File: src/rtl/cpu_seq_ctrl_pkg.sv
// Shared definitions for the CPU phase sequencer:
// state encodings, default halt opcode and widths.
package cpu_seq_ctrl_pkg;

   localparam int PHASE_W = 3;
   localparam int WAIT_W = 8;
   localparam logic [3:0] HALT_OP_DEF = 4'hF;

   typedef enum logic [PHASE_W-1:0] {
      S_IDLE   = 3'd0,
      S_FETCH  = 3'd1,
      S_DECODE = 3'd2,
      S_EXEC   = 3'd3,
      S_WB     = 3'd4,
      S_HALT   = 3'd5,
      S_FAULT  = 3'd6
   } state_t;

   function automatic logic is_busy(input state_t s);
      return s inside {S_FETCH, S_DECODE, S_EXEC, S_WB};
   endfunction

endpackage

File: src/rtl/cpu_seq_ctrl_if.sv
// Control/status bundle between the sequencer
// and the datapath units it drives.
interface cpu_seq_ctrl_if #(
   parameter int CNT_W = 16
);
   import cpu_seq_ctrl_pkg::*;

   logic             run;
   logic             step;
   logic             halt_req;
   logic             mem_ready;
   logic [3:0]       op_code;
   logic             en_ft;
   logic             en_dc;
   logic             en_ex;
   logic             en_wb;
   logic [PHASE_W-1:0] phase;
   logic             busy;
   logic             halted;
   logic             fault;
   logic [CNT_W-1:0] instr_count;

   modport master (
      output run, step, halt_req,
      output mem_ready, op_code,
      input  en_ft, en_dc, en_ex, en_wb,
      input  phase, busy, halted, fault,
      input  instr_count
   );

   modport slave (
      input  run, step, halt_req,
      input  mem_ready, op_code,
      output en_ft, en_dc, en_ex, en_wb,
      output phase, busy, halted, fault,
      output instr_count
   );

endinterface

File: src/rtl/cpu_seq_ctrl_fetch_wait_timer.sv
// Wait-state counter with limit compare; reusable
// for any memory port that stalls on a ready signal.
module cpu_seq_ctrl_fetch_wait_timer
   import cpu_seq_ctrl_pkg::*;
(
   input  logic              i_clk,
   input  logic              i_reset,
   input  logic              i_clear,
   input  logic              i_inc,
   input  logic [WAIT_W-1:0] i_limit,
   output logic              o_expired
);

   logic [WAIT_W-1:0] r_cnt;
   logic [WAIT_W-1:0] w_last;

   assign w_last = i_limit - WAIT_W'(1);

   always_ff @(posedge i_clk) begin
      if (i_reset || i_clear) begin
         r_cnt <= '0;
      end else if (i_inc) begin
         r_cnt <= r_cnt + WAIT_W'(1);
      end
   end

   // Expiry fires on the last stalled cycle, before the count wraps.
   assign o_expired = i_inc && (r_cnt == w_last);

endmodule

File: src/rtl/cpu_seq_ctrl.sv
// Multicycle fetch/decode/exec/writeback sequencer
// with wait states, single-step, halt and fault trap.
module cpu_seq_ctrl
   import cpu_seq_ctrl_pkg::*;
#(
   parameter int         MAX_WAIT = 8,
   parameter logic [3:0] HALT_OP  = HALT_OP_DEF,
   parameter int         CNT_W    = 16
) (
   input  logic         i_clk,
   input  logic         i_reset,
   cpu_seq_ctrl_if.slave bus
);

   state_t           r_state;
   logic             r_step_mode;
   logic             r_pend_halt;
   logic [CNT_W-1:0] r_count;

   logic w_in_fetch;
   logic w_clear;
   logic w_inc;
   logic w_expired;
   logic w_halt_op;
   logic w_stop;

   assign w_in_fetch = (r_state == S_FETCH);
   assign w_clear    = !w_in_fetch || bus.mem_ready;
   assign w_inc      = w_in_fetch && !bus.mem_ready;
   assign w_halt_op  = (bus.op_code == HALT_OP);
   assign w_stop     = r_pend_halt || bus.halt_req
                       || r_step_mode;

   cpu_seq_ctrl_fetch_wait_timer u_wait (
      .i_clk     (i_clk),
      .i_reset   (i_reset),
      .i_clear   (w_clear),
      .i_inc     (w_inc),
      .i_limit   (WAIT_W'(MAX_WAIT)),
      .o_expired (w_expired)
   );

   always_ff @(posedge i_clk) begin
      if (i_reset) begin
         r_state     <= S_IDLE;
         r_step_mode <= 1'b0;
         r_pend_halt <= 1'b0;
         r_count     <= '0;
      end else begin
         unique case (r_state)
            S_IDLE, S_HALT: begin
               if (bus.step) begin
                  r_state     <= S_FETCH;
                  r_step_mode <= 1'b1;
               end else if (bus.run) begin
                  r_state     <= S_FETCH;
                  r_step_mode <= 1'b0;
               end
            end
            S_FETCH: begin
               r_pend_halt <= r_pend_halt | bus.halt_req;
               if (bus.mem_ready) begin
                  r_state <= S_DECODE;
               end else if (w_expired) begin
                  r_state <= S_FAULT;
               end
            end
            S_DECODE: begin
               r_pend_halt <= r_pend_halt | bus.halt_req;
               r_state     <= S_EXEC;
            end
            S_EXEC: begin
               // Halt opcode retires here without a writeback.
               if (w_halt_op) begin
                  r_count     <= r_count + CNT_W'(1);
                  r_state     <= S_HALT;
                  r_pend_halt <= 1'b0;
                  r_step_mode <= 1'b0;
               end else begin
                  r_pend_halt <= r_pend_halt | bus.halt_req;
                  r_state     <= S_WB;
               end
            end
            S_WB: begin
               r_count <= r_count + CNT_W'(1);
               if (w_stop) begin
                  r_state     <= S_HALT;
                  r_pend_halt <= 1'b0;
                  r_step_mode <= 1'b0;
               end else begin
                  r_state <= S_FETCH;
               end
            end
            S_FAULT: begin
               r_state <= S_FAULT;
            end
            default: begin
               r_state <= S_IDLE;
            end
         endcase
      end
   end

   assign bus.en_ft  = w_in_fetch && bus.mem_ready;
   assign bus.en_dc  = (r_state == S_DECODE);
   assign bus.en_ex  = (r_state == S_EXEC) && !w_halt_op;
   assign bus.en_wb  = (r_state == S_WB);
   assign bus.phase  = r_state;
   assign bus.busy   = is_busy(r_state);
   assign bus.halted = (r_state == S_HALT);
   assign bus.fault  = (r_state == S_FAULT);
   assign bus.instr_count = r_count;

   a_onehot_en: assert property (
      @(posedge i_clk)
      $onehot0({bus.en_ft, bus.en_dc,
                bus.en_ex, bus.en_wb})
   );

endmodule
File: src/flat_wrapper.sv
// flat-port wrapper written by rule: the top's interface ports become plain ports
module cpu_seq_ctrl_flat import cpu_seq_ctrl_pkg::*;
#(
   parameter int         MAX_WAIT = 8,
   parameter logic [3:0] HALT_OP  = HALT_OP_DEF,
   parameter int         CNT_W    = 16
)
  (i_clk, i_reset, bus_run, bus_step, bus_halt_req, bus_mem_ready, bus_op_code, bus_en_ft, bus_en_dc, bus_en_ex, bus_en_wb, bus_phase, bus_busy, bus_halted, bus_fault, bus_instr_count);
  cpu_seq_ctrl_if #(.CNT_W(CNT_W)) bus_i ();
  input  logic i_clk;
  input  logic i_reset;
  input wire logic [$bits(bus_i.run)-1:0] bus_run;
  input wire logic [$bits(bus_i.step)-1:0] bus_step;
  input wire logic [$bits(bus_i.halt_req)-1:0] bus_halt_req;
  input wire logic [$bits(bus_i.mem_ready)-1:0] bus_mem_ready;
  input wire logic [$bits(bus_i.op_code)-1:0] bus_op_code;
  output wire logic [$bits(bus_i.en_ft)-1:0] bus_en_ft;
  output wire logic [$bits(bus_i.en_dc)-1:0] bus_en_dc;
  output wire logic [$bits(bus_i.en_ex)-1:0] bus_en_ex;
  output wire logic [$bits(bus_i.en_wb)-1:0] bus_en_wb;
  output wire logic [$bits(bus_i.phase)-1:0] bus_phase;
  output wire logic [$bits(bus_i.busy)-1:0] bus_busy;
  output wire logic [$bits(bus_i.halted)-1:0] bus_halted;
  output wire logic [$bits(bus_i.fault)-1:0] bus_fault;
  output wire logic [$bits(bus_i.instr_count)-1:0] bus_instr_count;
  assign bus_i.run = bus_run;
  assign bus_i.step = bus_step;
  assign bus_i.halt_req = bus_halt_req;
  assign bus_i.mem_ready = bus_mem_ready;
  assign bus_i.op_code = bus_op_code;
  assign bus_en_ft = bus_i.en_ft;
  assign bus_en_dc = bus_i.en_dc;
  assign bus_en_ex = bus_i.en_ex;
  assign bus_en_wb = bus_i.en_wb;
  assign bus_phase = bus_i.phase;
  assign bus_busy = bus_i.busy;
  assign bus_halted = bus_i.halted;
  assign bus_fault = bus_i.fault;
  assign bus_instr_count = bus_i.instr_count;
  cpu_seq_ctrl #(.MAX_WAIT(MAX_WAIT), .HALT_OP(HALT_OP), .CNT_W(CNT_W)) u_core (.i_clk(i_clk), .i_reset(i_reset), .bus(bus_i));
endmodule
File: config.mk
export PLATFORM = asap7
export DESIGN_NAME = cpu_seq_ctrl_flat
export DESIGN_NICKNAME = d
export VERILOG_FILES = /design/src/rtl/cpu_seq_ctrl_pkg.sv /design/src/rtl/cpu_seq_ctrl_if.sv /design/src/rtl/cpu_seq_ctrl_fetch_wait_timer.sv /design/src/rtl/cpu_seq_ctrl.sv /design/src/flat_wrapper.sv
export SDC_FILE = /design/constraint.sdc
export NUM_CORES = 1
export LEC_CHECK = 0
export CORE_ASPECT_RATIO = 0.5
export CORE_UTILIZATION = 60
export CORNER = TC
export CTS_BUF_LIST = BUFx8_ASAP7_75t_R
export DETAILED_ROUTE_END_ITERATION = 6
export DONT_BUFFER_PORTS = 1
export GPL_ROUTABILITY_DRIVEN = 1
export HOLD_SLACK_MARGIN = 5.0
export PLACE_DENSITY = 0.78
export SYNTH_ARGS = -nofsm -noshare
export SYNTH_HDL_FRONTEND = slang
export SYNTH_SLANG_ARGS = --single-unit
File: constraint.sdc
# times in ps, capacitances in fF
create_clock -name i_clk -period 276 [get_ports i_clk]
set_input_delay 27.6 -clock i_clk [delete_from_list [all_inputs] [get_ports i_clk]]
set_output_delay 27.6 -clock i_clk [all_outputs]
set_load 1 [all_outputs]
Yosys cells after proc, flatten, opt, wreduce, memory -nomap -nowiden

Cells that the tools add are included.
W data, S select, Z words.

Register bits: 29
Input port bits: 10
Output and inout bits: 26
Word-level logic and storage cells: 58

Add/sub/neg operators: 2
Equality and inequality tests: 12
Multiplexer cells: 16
Bitwise logic cells: 1
Reduce and logical (&&, ||, !) cells: 22

Operators with widths:

| operator                | number |
|---|---|
| $pmux W16 S2            | 1 |
| $pmux W3 S6             | 1 |
| $add A16 B1 Y16 const B | 1 |
| $mux W16                | 1 |
| $mux W3                 | 5 |
| $eq A3 B3 Y1 const B    | 3 |
| $add A8 B1 Y8 const B   | 1 |
| $eq A8 B3 Y1 const B    | 1 |
| $eq A3 B2 Y1 const B    | 2 |
| $mux W1                 | 6 |
| $ne A3 B3 Y1 const B    | 2 |
| $pmux W1 S3             | 2 |
| $reduce_and A2 Y1       | 3 |
| $reduce_bool A3 Y1      | 2 |
| $eq A4 B4 Y1 const B    | 1 |
| $logic_and A1 B1 Y1     | 4 |
| $logic_or A1 B1 Y1      | 4 |
| $ne A2 B1 Y1 const B    | 2 |
| $reduce_and A4 Y1       | 1 |
| $reduce_bool A4 Y1      | 1 |
| $reduce_or A2 Y1        | 2 |
| $eq A3 B1 Y1 const B    | 1 |
| $logic_not A1 Y1        | 3 |
| $logic_not A3 Y1        | 1 |
| 2 further kinds         | 2 |

Depth between registers and ports, before layout

Gate-level depths: netlist (run 1).

Word-level depth: 6
Mapped depth: 6
Depth with buffers taken out: 6

Hierarchy

Synthesis (run 1) repeated with hierarchy kept, for this count alone.

Cell total of the unflattened synthesis: 218
Area total of the unflattened synthesis: 26.973 sq um

By module, submodules not included:

| module                        | instances | cells each | area each (sq um) | seq. area each (sq um) |
|---|---|---|---|---|
| cpu_seq_ctrl                  | 1         | 157        | 18.604            | 6.124 |
| cpu_seq_ctrl_fetch_wait_timer | 1         | 61         | 8.369             | 2.333 |

Worst setup path after synthesis (run 1)

Ideal clock, no wire load.

Kind: reg-to-reg
Start point: register u_core.r_count[7], in the netlist u_core.bus.instr_count[7]
End point: register u_core.r_count[12], in the netlist u_core.bus.instr_count[12]
Setup time: 17.9 ps
Arrival: 233.7 ps
Required time: 258.1 ps
Setup slack: 24.4 ps
Stages on the path, launching flop included: 7
Buffers on the path: 1
Period minus slack after synthesis: 251.6 ps
Cell sequence: DFFHQNx1 > OR4x1 > OR3x1 > AOI21x1 > BUFx3 > AND3x1 > OA21x2

Longest elaborated chain between the ends: 3

RTL lines:

| what                   | RTL line                               | RTL |
|---|---|---|
| start, declared        | cpu_seq_ctrl.sv:18                     | `logic [CNT_W-1:0] r_count;` |
| start signal, assigned | cpu_seq_ctrl.sv:75                     | `r_count <= r_count + CNT_W'(1);` |
| start signal, assigned | cpu_seq_ctrl.sv:85                     | `r_count <= r_count + CNT_W'(1);` |
| $add A16 B1 Y16 *      | cpu_seq_ctrl.sv:75, cpu_seq_ctrl.sv:85 |  |
| $mux W16               | cpu_seq_ctrl.sv:74                     | `if (w_halt_op) begin` |
| $pmux W16 S2 *         | cpu_seq_ctrl.sv:50                     | `unique case (r_state)` |

Mark *: on every way between the ends. The rest lies on a longest branch, timed or not. The select of a mux whose other input is x is not followed.
A chain may end at the register's enable or synchronous reset.

Worst setup path in the final report (run 1)

Start point: register u_core.r_count[0], in the netlist u_core.bus.instr_count[0]
End point: register u_core.r_count[14], in the netlist u_core.bus.instr_count[14]

The elaborated chain is that of the path after synthesis.

==> results of run 1 <==
## power by group through the flow
| stage | clock network (mW) | logic (mW) | registers [mW] |
|---|---|---|---|
| 3_5_place_dp | 0 | 0.144 | 0.159 |
| 4_1_cts | 0.117 | 0.146 | 0.156 |
| 6_report | 0.117 | 0.146 | 0.156 |
| 3_3_place_gp | 0 | 0.143 | 0.159 |
| 2_1_floorplan | 0 | 0.120 | 0.160 |
| 5_1_grt | 0.122 | 0.152 | 0.156 |
## stage by stage
step	setup slack, ps	hold WS, ps	instance area (um2)	util	instances
final	18.43	9.786	25.76	0.7363	229
after global routing	7.888	12.33	25.76	0.7363	229
after CTS	17.45	10.33	25.76	0.7363	229
after detailed placement	23.07	24.63	24.30	0.6946	217
after global placement	22.51	24.30	24.30	0.6946	217
after floorplan	24.41	23.29	22.60	-	178
## per-layer routing
| layer | part of all wire | global-route usage |
|---|---|---|
| M6 | 0 | 0 |
| M2 | 0.38 | 0.1536 |
| M5 | 0.054 | 0.02967 |
| M3 | 0.45 | 0.1371 |
| M7 | 0 | 0 |
| M4 | 0.11 | 0.04329 |
## placed cells by master, fill, tap and decap left out, types with 4 or more instances in the layout
| cell type | Yosys | final |
|---|---|---|
| XNOR2x2 | 4 | 4 |
| OR2x2 | 9 | 9 |
| OA21x2 | 8 | 8 |
| AND2x2 | 12 | 12 |
| NOR2x1 | 8 | 8 |
| BUFx2 | 3 | 5 |
| OAI21x1 | 9 | 9 |
| BUFx3 | 2 | 14 |
| OA211x2 | 4 | 4 |
| DFFHQNx1 | 29 | 29 |
| AND3x1 | 15 | 15 |
| OR4x1 | 4 | 4 |
| BUFx8 | 0 | 6 |
| OR3x1 | 10 | 10 |
| NAND2x1 | 8 | 8 |
| AOI21x1 | 5 | 5 |
| AO21x1 | 4 | 4 |
| INVx1 | 23 | 24 |
| AND4x1 | 7 | 7 |
## worst max-delay path, cell delays in order, from the launching register on
cell,delay [ps]
DFFHQNx1,63
OR3x1,41
OR3x1,35
AOI21x1,41
BUFx3,35
AOI211x1,16
BUFx2,23
## sequential cells by signal (all words and copies together) (netlist names)
| signal | count |
|---|---|
| u_core.bus.instr_count | 16 |
| u_core.u_wait.r_cnt | 8 |
| u_core.bus.phase | 3 |
| u_core.r_pend_halt | 1 |
| u_core.r_step_mode | 1 |
## cells by family (layout without fill, tap and decap cells)
logic type,count (synthesis),in the layout,synth area share
compound gates,36,36,0.1981
xor+xnor,8,8,0.05742
buf+inv,30,51,0.06839
flops,29,29,0.3742
simple gates,75,75,0.3019
## final cells by class
class | instances | share of cell area
multi-input combinational | 119 | 0.4890
inverter | 25 | 0.04471
timing repair buffer | 19 | 0.06169
clock inverter | 1 | 0.001698
tap | 30 | 0.03396
clock buffer | 6 | 0.04075
sequential | 29 | 0.3282
## worst paths after layout
kind	from	to	slack, ps
setup / recovery	u_core.bus.instr_count[0]	u_core.bus.instr_count[14]	18
hold / removal	i_reset	u_core.u_wait.r_cnt[4]	10
setup reg to reg	u_core.bus.instr_count[0]	u_core.bus.instr_count[14]	18
hold reg to reg	u_core.bus.instr_count[9]	u_core.bus.instr_count[9]	63
==> results.toml, run 1 <==
[floorplanning]
core-area_um2 = 34.99
fp-row-count = 15
initial_utilization = 0.6458
dieArea_um2 = 67.70
fp.dieW_um = 10.68
die-height_um = 6.340
ios = 36

[worst_hold_path]
hp-class = "in -> reg"
whs_path_depth = 2

[logic_synthesis]
synth_most_common_cell = "DFFHQNx1"
syn_nets = 188
yosys-top-cells-area = "DFFHQNx1, AND3x1, AND2x2"
synthesis.area_um2 = 22.60
synth_top_area_frac = 0.3742
avgSynthCellArea_um2 = 0.1270
yosys.area.top_type = "DFFHQNx1"
synthTopCellsByCount = "DFFHQNx1, INVx1, AND3x1"
ys_async_sr_fraction = 0
yosys_most_used_dff = "DFFHQNx1"
seq_area_frac_synth = 0.3742
synth-seq-cells = 29
netlist_instances = 178
yosysWarnings = 1
synthDistinctLibCells = 27

[detailed_routing]
wl_per_cell_um = 1.686
drtIter0Drc = 44
antenna_left = 0
wl_m3_um = 174
drt-pass1-iter-count = 2
wl_m4_um = 42
wirelength_um = 386
drc_errors = 0
viasPerCell = 6.760
drt-m2-wl_um = 147
route.vias.total = 1548

[power]
peakVddDrop_uv = 4211
fin_total_pwr_mw = 0.4180
cellInternalPower_mw = 0.2912
power_frac_seq = 0.373
clock_power_share = 0.279
p_leak_nw = 24.46
comb_power_share = 0.348
power.density_nw_per_um2 = 16220
swShare = 0.3032
switchingPower_mw = 0.1267

[worst_setup_path]
crit_path_end_kind = "flop"
crit_fanout = 9
reg2reg_depth = 6
cp.arrival_ps = 300
startpoint_type = "flop"
cp.required_ps = 318
crit_type = "reg -> reg"

[global_route]
grt_pass1_wl_um = 638
grt_max_degree = 12
grt_pass1_vias = 1509
grt_usage = 0.07374
gr-total-overflow = 0

[layout]
regArea_um2 = 8.456
n_antenna_cell = 0
layout-drive-gt1-share = 0.3518
area_growth_pct = 14.00
fin_nets = 209
multi_input_area_um2 = 12.60
fillers = 180

[sta]
worst_slew_pin_slew_ps = 78.62
period_minus_slack_ps = 257.6
hold_viol = 0
setup_tns_ps = 0
slew_viol_final = 0
slew_headroom = 0.7543
clock_skew_ps = 1.541
max_freq_mhz = 3882
setup_viol = 0
timing.final.crit_share = 0.9332
rsz0062_at_grt = "no"

[place]
post-dp-hpwl_um = 294.9
gp_congestion = 0.5230
port_buffers = 0

[clock_tree]
ctsHoldBuffers = 5
cts.sinks = 29
clock_path_buffers = 2
cts_tree = "built"
clkLatencyLatePin_ps = 46
post-cts-setup-buffers = 0
cts_buffers = 5
cts-resized-gates = 0
clk_pin_slew_worst_paths_ps = 13
h-tree-depth = 2
cts_root_buf = "BUFx8"

[run]
cap_violations = 0

[outcome]
status = "completed"
Power figures use the tool's default switching activity.
==> run 2, diff against run 1 <==
Settings changed: CTS_BUF_LIST BUFx8_ASAP7_75t_R to default.
==> run 2 against run 1 <==
Effect of this change: via count rose by 1.2%; total power fell by 12%; cell area fell by 2.1%; hold slack got worse by 3.7 ps; die area did not move; cell count did not move; global-route usage fell by 0.19 points; largest cell class unchanged; highest routed layer unchanged.
==> results.toml, run 2 (synthesis results as in run 1) <==
[floorplanning]
dieArea_um2 = 67.70
ios = 36
fp.dieW_um = 10.68
die-height_um = 6.340
core-area_um2 = 34.99
fp-row-count = 15
initial_utilization = 0.6458

[clock_tree]
cts-resized-gates = 0
clk_pin_slew_worst_paths_ps = 28
cts.sinks = 29
clock_path_buffers = 2
cts_tree = "built"
ctsHoldBuffers = 5
cts_buffers = 5
h-tree-depth = 2
post-cts-setup-buffers = 0
cts_root_buf = "BUFx2"
clkLatencyLatePin_ps = 49

[detailed_routing]
viasPerCell = 6.838
drt-pass1-iter-count = 2
wl_m4_um = 47
route.vias.total = 1566
top_layer_used = "M5"
wl_per_cell_um = 1.668
wl_m3_um = 169
drtIter0Drc = 76
wirelength_um = 382
antenna_left = 0
drc_errors = 0
drt-m2-wl_um = 145

[sta]
slew_headroom = 0.7557
hold_ws_ps = 6.057
setup_viol = 0
setup_tns_ps = 0
hold_viol = 0
timing.final.crit_share = 0.9423
period_minus_slack_ps = 260.1
worst_slew_pin_slew_ps = 78.17
max_freq_mhz = 3845
slew_viol_final = 0
clock_skew_ps = 4.199
rsz0062_at_grt = "no"

[layout]
finalInstanceArea_um2 = 25.22
mostFrequentLayoutCell = "DFFHQNx1"
fin_nets = 209
largest_reg_flops = 16
final_cell_mix = "DFFHQNx1, INVx1, AND3x1"
final_cells = 229
n_antenna_cell = 0
area_growth_pct = 11.61
layout-drive-gt1-share = 0.3568
final_util = 0.7208

[worst_setup_path]
crit_path_end_kind = "primary output"
cp.required_ps = 248
crit_fanout = 6
crit_type = "reg -> out"
startpoint_type = "flop"
cp.arrival_ps = 232

[power]
comb_power_share = 0.395
power.density_nw_per_um2 = 14610
peakVddDrop_uv = 3463
swShare = 0.3387
p_leak_nw = 23.55
switchingPower_mw = 0.1248
power_frac_seq = 0.417
clock_power_share = 0.189
cellInternalPower_mw = 0.2436

[global_route]
grt_usage = 0.07182
grt_max_degree = 12
grt_pass1_vias = 1507
gr-total-overflow = 0
grt_pass1_wl_um = 625

[outcome]
status = "completed"

[place]
place_area_um2 = 24.30
gp_congestion = 0.5230
port_buffers = 0
place_inst = 217
post-dp-hpwl_um = 294.9

[run]
cap_violations = 0

[worst_hold_path]
hp-class = "in -> reg"
==> run 2: changes by cell type in the layout (fill, tap and decap cells not counted), sizes merged <==
cell,delta
BUF,+1
INV,-1
==> run 2: path summary, 6_finish.rpt <==
path	depth (start not counted)	start	slack, ps	end
setup / recovery	4	u_core.bus.phase[0]	16	bus_en_ft
hold / removal	2	i_reset	6	u_core.bus.instr_count[5]
setup reg to reg	6	u_core.bus.instr_count[0]	16	u_core.bus.instr_count[14]
hold reg to reg	1	u_core.bus.instr_count[9]	63	u_core.bus.instr_count[9]
==> run 2: stage by stage <==
stage | setup slack [ps] | power, mW
finish | 15.91 | 0.3685
global route | 6.212 | 0.3797
CTS | 14.76 | 0.3688
detailed placement | 23.07 | 0.3033
global placement | 22.51 | 0.3022
floorplan | 24.41 | 0.2803
==> run 2: power groups by stage <==
| stage | logic, mW | registers [mW] | clock network [mW] |
|---|---|---|---|
| 2_1_floorplan | 0.120 | 0.160 | 0 |
| 3_3_place_gp | 0.143 | 0.159 | 0 |
| 3_5_place_dp | 0.144 | 0.159 | 0 |
| 4_1_cts | 0.146 | 0.154 | 0.0693 |
| 5_1_grt | 0.152 | 0.154 | 0.0733 |
| 6_report | 0.145 | 0.154 | 0.0695 |
==> run 2: layout make-up <==
class	instances	area (um2)
inverter	25	1.152
timing repair buffer	19	1.589
tap	30	0.8748
multi-input combinational	119	12.60
clock buffer	7	0.5540
sequential	29	8.456
fill	185	9.769
==> run 2: routing by layer <==
metal | GRT usage | up-vias
M3 | 0.1301 | 85
M7 | 0 | -
M2 | 0.1558 | 811
M1 | - | 640
M5 | 0.02588 | 0
M6 | 0 | 0
M4 | 0.04268 | 30
==> run 2: critical path, stage by stage (launching register included) <==
cell	delay, ps
DFFHQNx1	68
BUFx3	33
INVx1	18
AND3x1	37
AND2x2	26
==> run 3, diff against run 2 <==
Settings changed: CORE_UTILIZATION 60 to 56, PLACE_DENSITY 0.78 to 0.77.
Clock period 276 ps to 210 ps, I/O delays scaled along.
==> run 3 against run 2 <==
Effect of this change: the flow now finishes with violations (negative hold slack, negative setup slack); hold slack got worse by 49 ps; clock skew up 0.35 ps; total power up 95%; largest power group is now combinational logic; critical path depth rose by 2.
==> results.toml, run 3 (synthesis results as in run 1) <==
[outcome]
status = "finished with violations"
violations = "negative hold slack, negative setup slack"

[clock_tree]
clkLatencyLatePin_ps = 52
clk_pin_slew_worst_paths_ps = 33
h-tree-depth = 2
ctsHoldBuffers = 9
cts_root_buf = "BUFx2"
cts.sinks = 29
clock_path_buffers = 2
cts_tree = "built"
cts_buffers = 5

[worst_hold_path]
hp-class = "in -> reg"

[floorplanning]
initial_utilization = 0.5871
ios = 36
fp.dieW_um = 10.98
fp-row-count = 16
dieArea_um2 = 71.30
core-area_um2 = 38.49
die-height_um = 6.492

[power]
swShare = 0.3065
switchingPower_mw = 0.2202
comb_power_share = 0.479
peakVddDrop_uv = 6894
power_frac_seq = 0.276
p_leak_nw = 35.88
clock_power_share = 0.244
fin_total_pwr_mw = 0.7186
cellInternalPower_mw = 0.4983
power.density_nw_per_um2 = 22910

[sta]
layout_setup_ws_ps = -53.29
period_minus_slack_ps = 263.3
max_freq_mhz = 3798
hold_viol = 10
slew_headroom = 0.8505
worst_slew_pin_slew_ps = 47.83
timing.final.crit_share = 1.254
setup_viol = 36
rsz0062_at_grt = "yes"
hold_ws_ps = -43.20
slew_viol_final = 0
setup_tns_ps = -1216
clock_skew_ps = 4.548

[detailed_routing]
viasPerCell = 6.799
antenna_left = 0
drc_errors = 0
route.vias.total = 1890
wirelength_um = 558
drtIter0Drc = 92
wl_per_cell_um = 2.007
drt-pass1-iter-count = 3

[worst_setup_path]
startpoint_type = "flop"
reg2reg_setup_slack_ps = -53
cp-endpoint = "u_core.bus.instr_count[9]"
cp-startpoint = "u_core.bus.phase[2]"
crit_path_end_kind = "flop"
crit_fanout = 5
cpMaxStageDelayCell = "DFFHQNx1"
cp_cell_sequence = "BUFx3 > INVx4 > OR5x1 > AO211x2 > OR4x1 > AOI211x1"
rr_startpoint = "u_core.bus.phase[2]"
reg2reg_depth = 6
r2r-end = "u_core.bus.instr_count[9]"
cp.required_ps = 249
max_stage_delay_ps = 62
cp.arrival_ps = 302
crit_type = "reg -> reg"

[layout]
regArea_um2 = 8.456
final_cells = 278
mostFrequentLayoutCell = "BUFx3"
n_antenna_cell = 0
area_growth_pct = 38.77
layout-drive-gt1-share = 0.5041
multi_input_area_um2 = 12.96
final_util = 0.8148
fin_nets = 255
largest_reg_flops = 16
final_cell_mix = "BUFx3, DFFHQNx1, INVx1"
finalInstanceArea_um2 = 31.36
fillers = 156

[place]
post-dp-hpwl_um = 317.1
dp_slack_ps = -39.45
port_buffers = 0
place_area_um2 = 26.81
place_inst = 245
gp_congestion = 0.5172

[global_route]
grt_usage = 0.09221
grt_pass1_vias = 1794
gr-total-overflow = 0
grt_pass1_wl_um = 845
grt_max_degree = 16

[run]
cap_violations = 0
-- run 3: final cells by class --
type,instances,area share
multi-input combinational,119,0.4133
sequential,29,0.2696
tap,32,0.02975
timing repair buffer,65,0.2097
inverter,25,0.03905
clock buffer,8,0.03859
-- run 3: repair_timing --
action | CTS | global route
gates resized for setup | 17 | 8
hold endpoints to repair | 15 | 10
pin swaps | 13 | 8
setup buffers | 10 | 6
endpoints found under the setup margin | 36 | 36
-- run 3: power groups by stage --
stage | clock network (mW) | registers [mW] | logic [mW]
finish | 0.176 | 0.199 | 0.344
CTS | 0.174 | 0.198 | 0.298
global placement | 0 | 0.206 | 0.227
floorplan | 0 | 0.211 | 0.160
detailed placement | 0 | 0.207 | 0.229
global route | 0.181 | 0.199 | 0.352
-- run 3: worst min-delay path by stage --
stage                            endpoint  depth (start not counted)  slack, ps     from
2_1_floorplan   u_core.bus.instr_count[9]                          1         17  i_reset
3_3_place_gp    u_core.bus.instr_count[9]                          1         18  i_reset
3_5_place_dp    u_core.bus.instr_count[9]                          1         18  i_reset
4_1_cts         u_core.bus.instr_count[9]                          1        -43  i_reset
5_1_grt        u_core.bus.instr_count[14]                          1        -45  i_reset
6_report        u_core.bus.instr_count[9]                          1        -43  i_reset
-- run 3: metal layers --
layer / wire, um / up-vias / global-route usage
M1: - / 732 / -
M6: 0 / 0 / 0
M3: 283 / 132 / 0.1993
M2: 195 / 997 / 0.1896
M5: 23 / 0 / 0.02641
M7: 0 / - / 0
M4: 55 / 29 / 0.03183
-- run 3: critical path, delay by kind of cell, from the launching register on --
kind / cells / cell delay [ps]
and+or+nand+nor: 2 / 102
DFF: 1 / 62
AOI/OAI and AO/OA: 2 / 54
buffers and inverters: 2 / 31
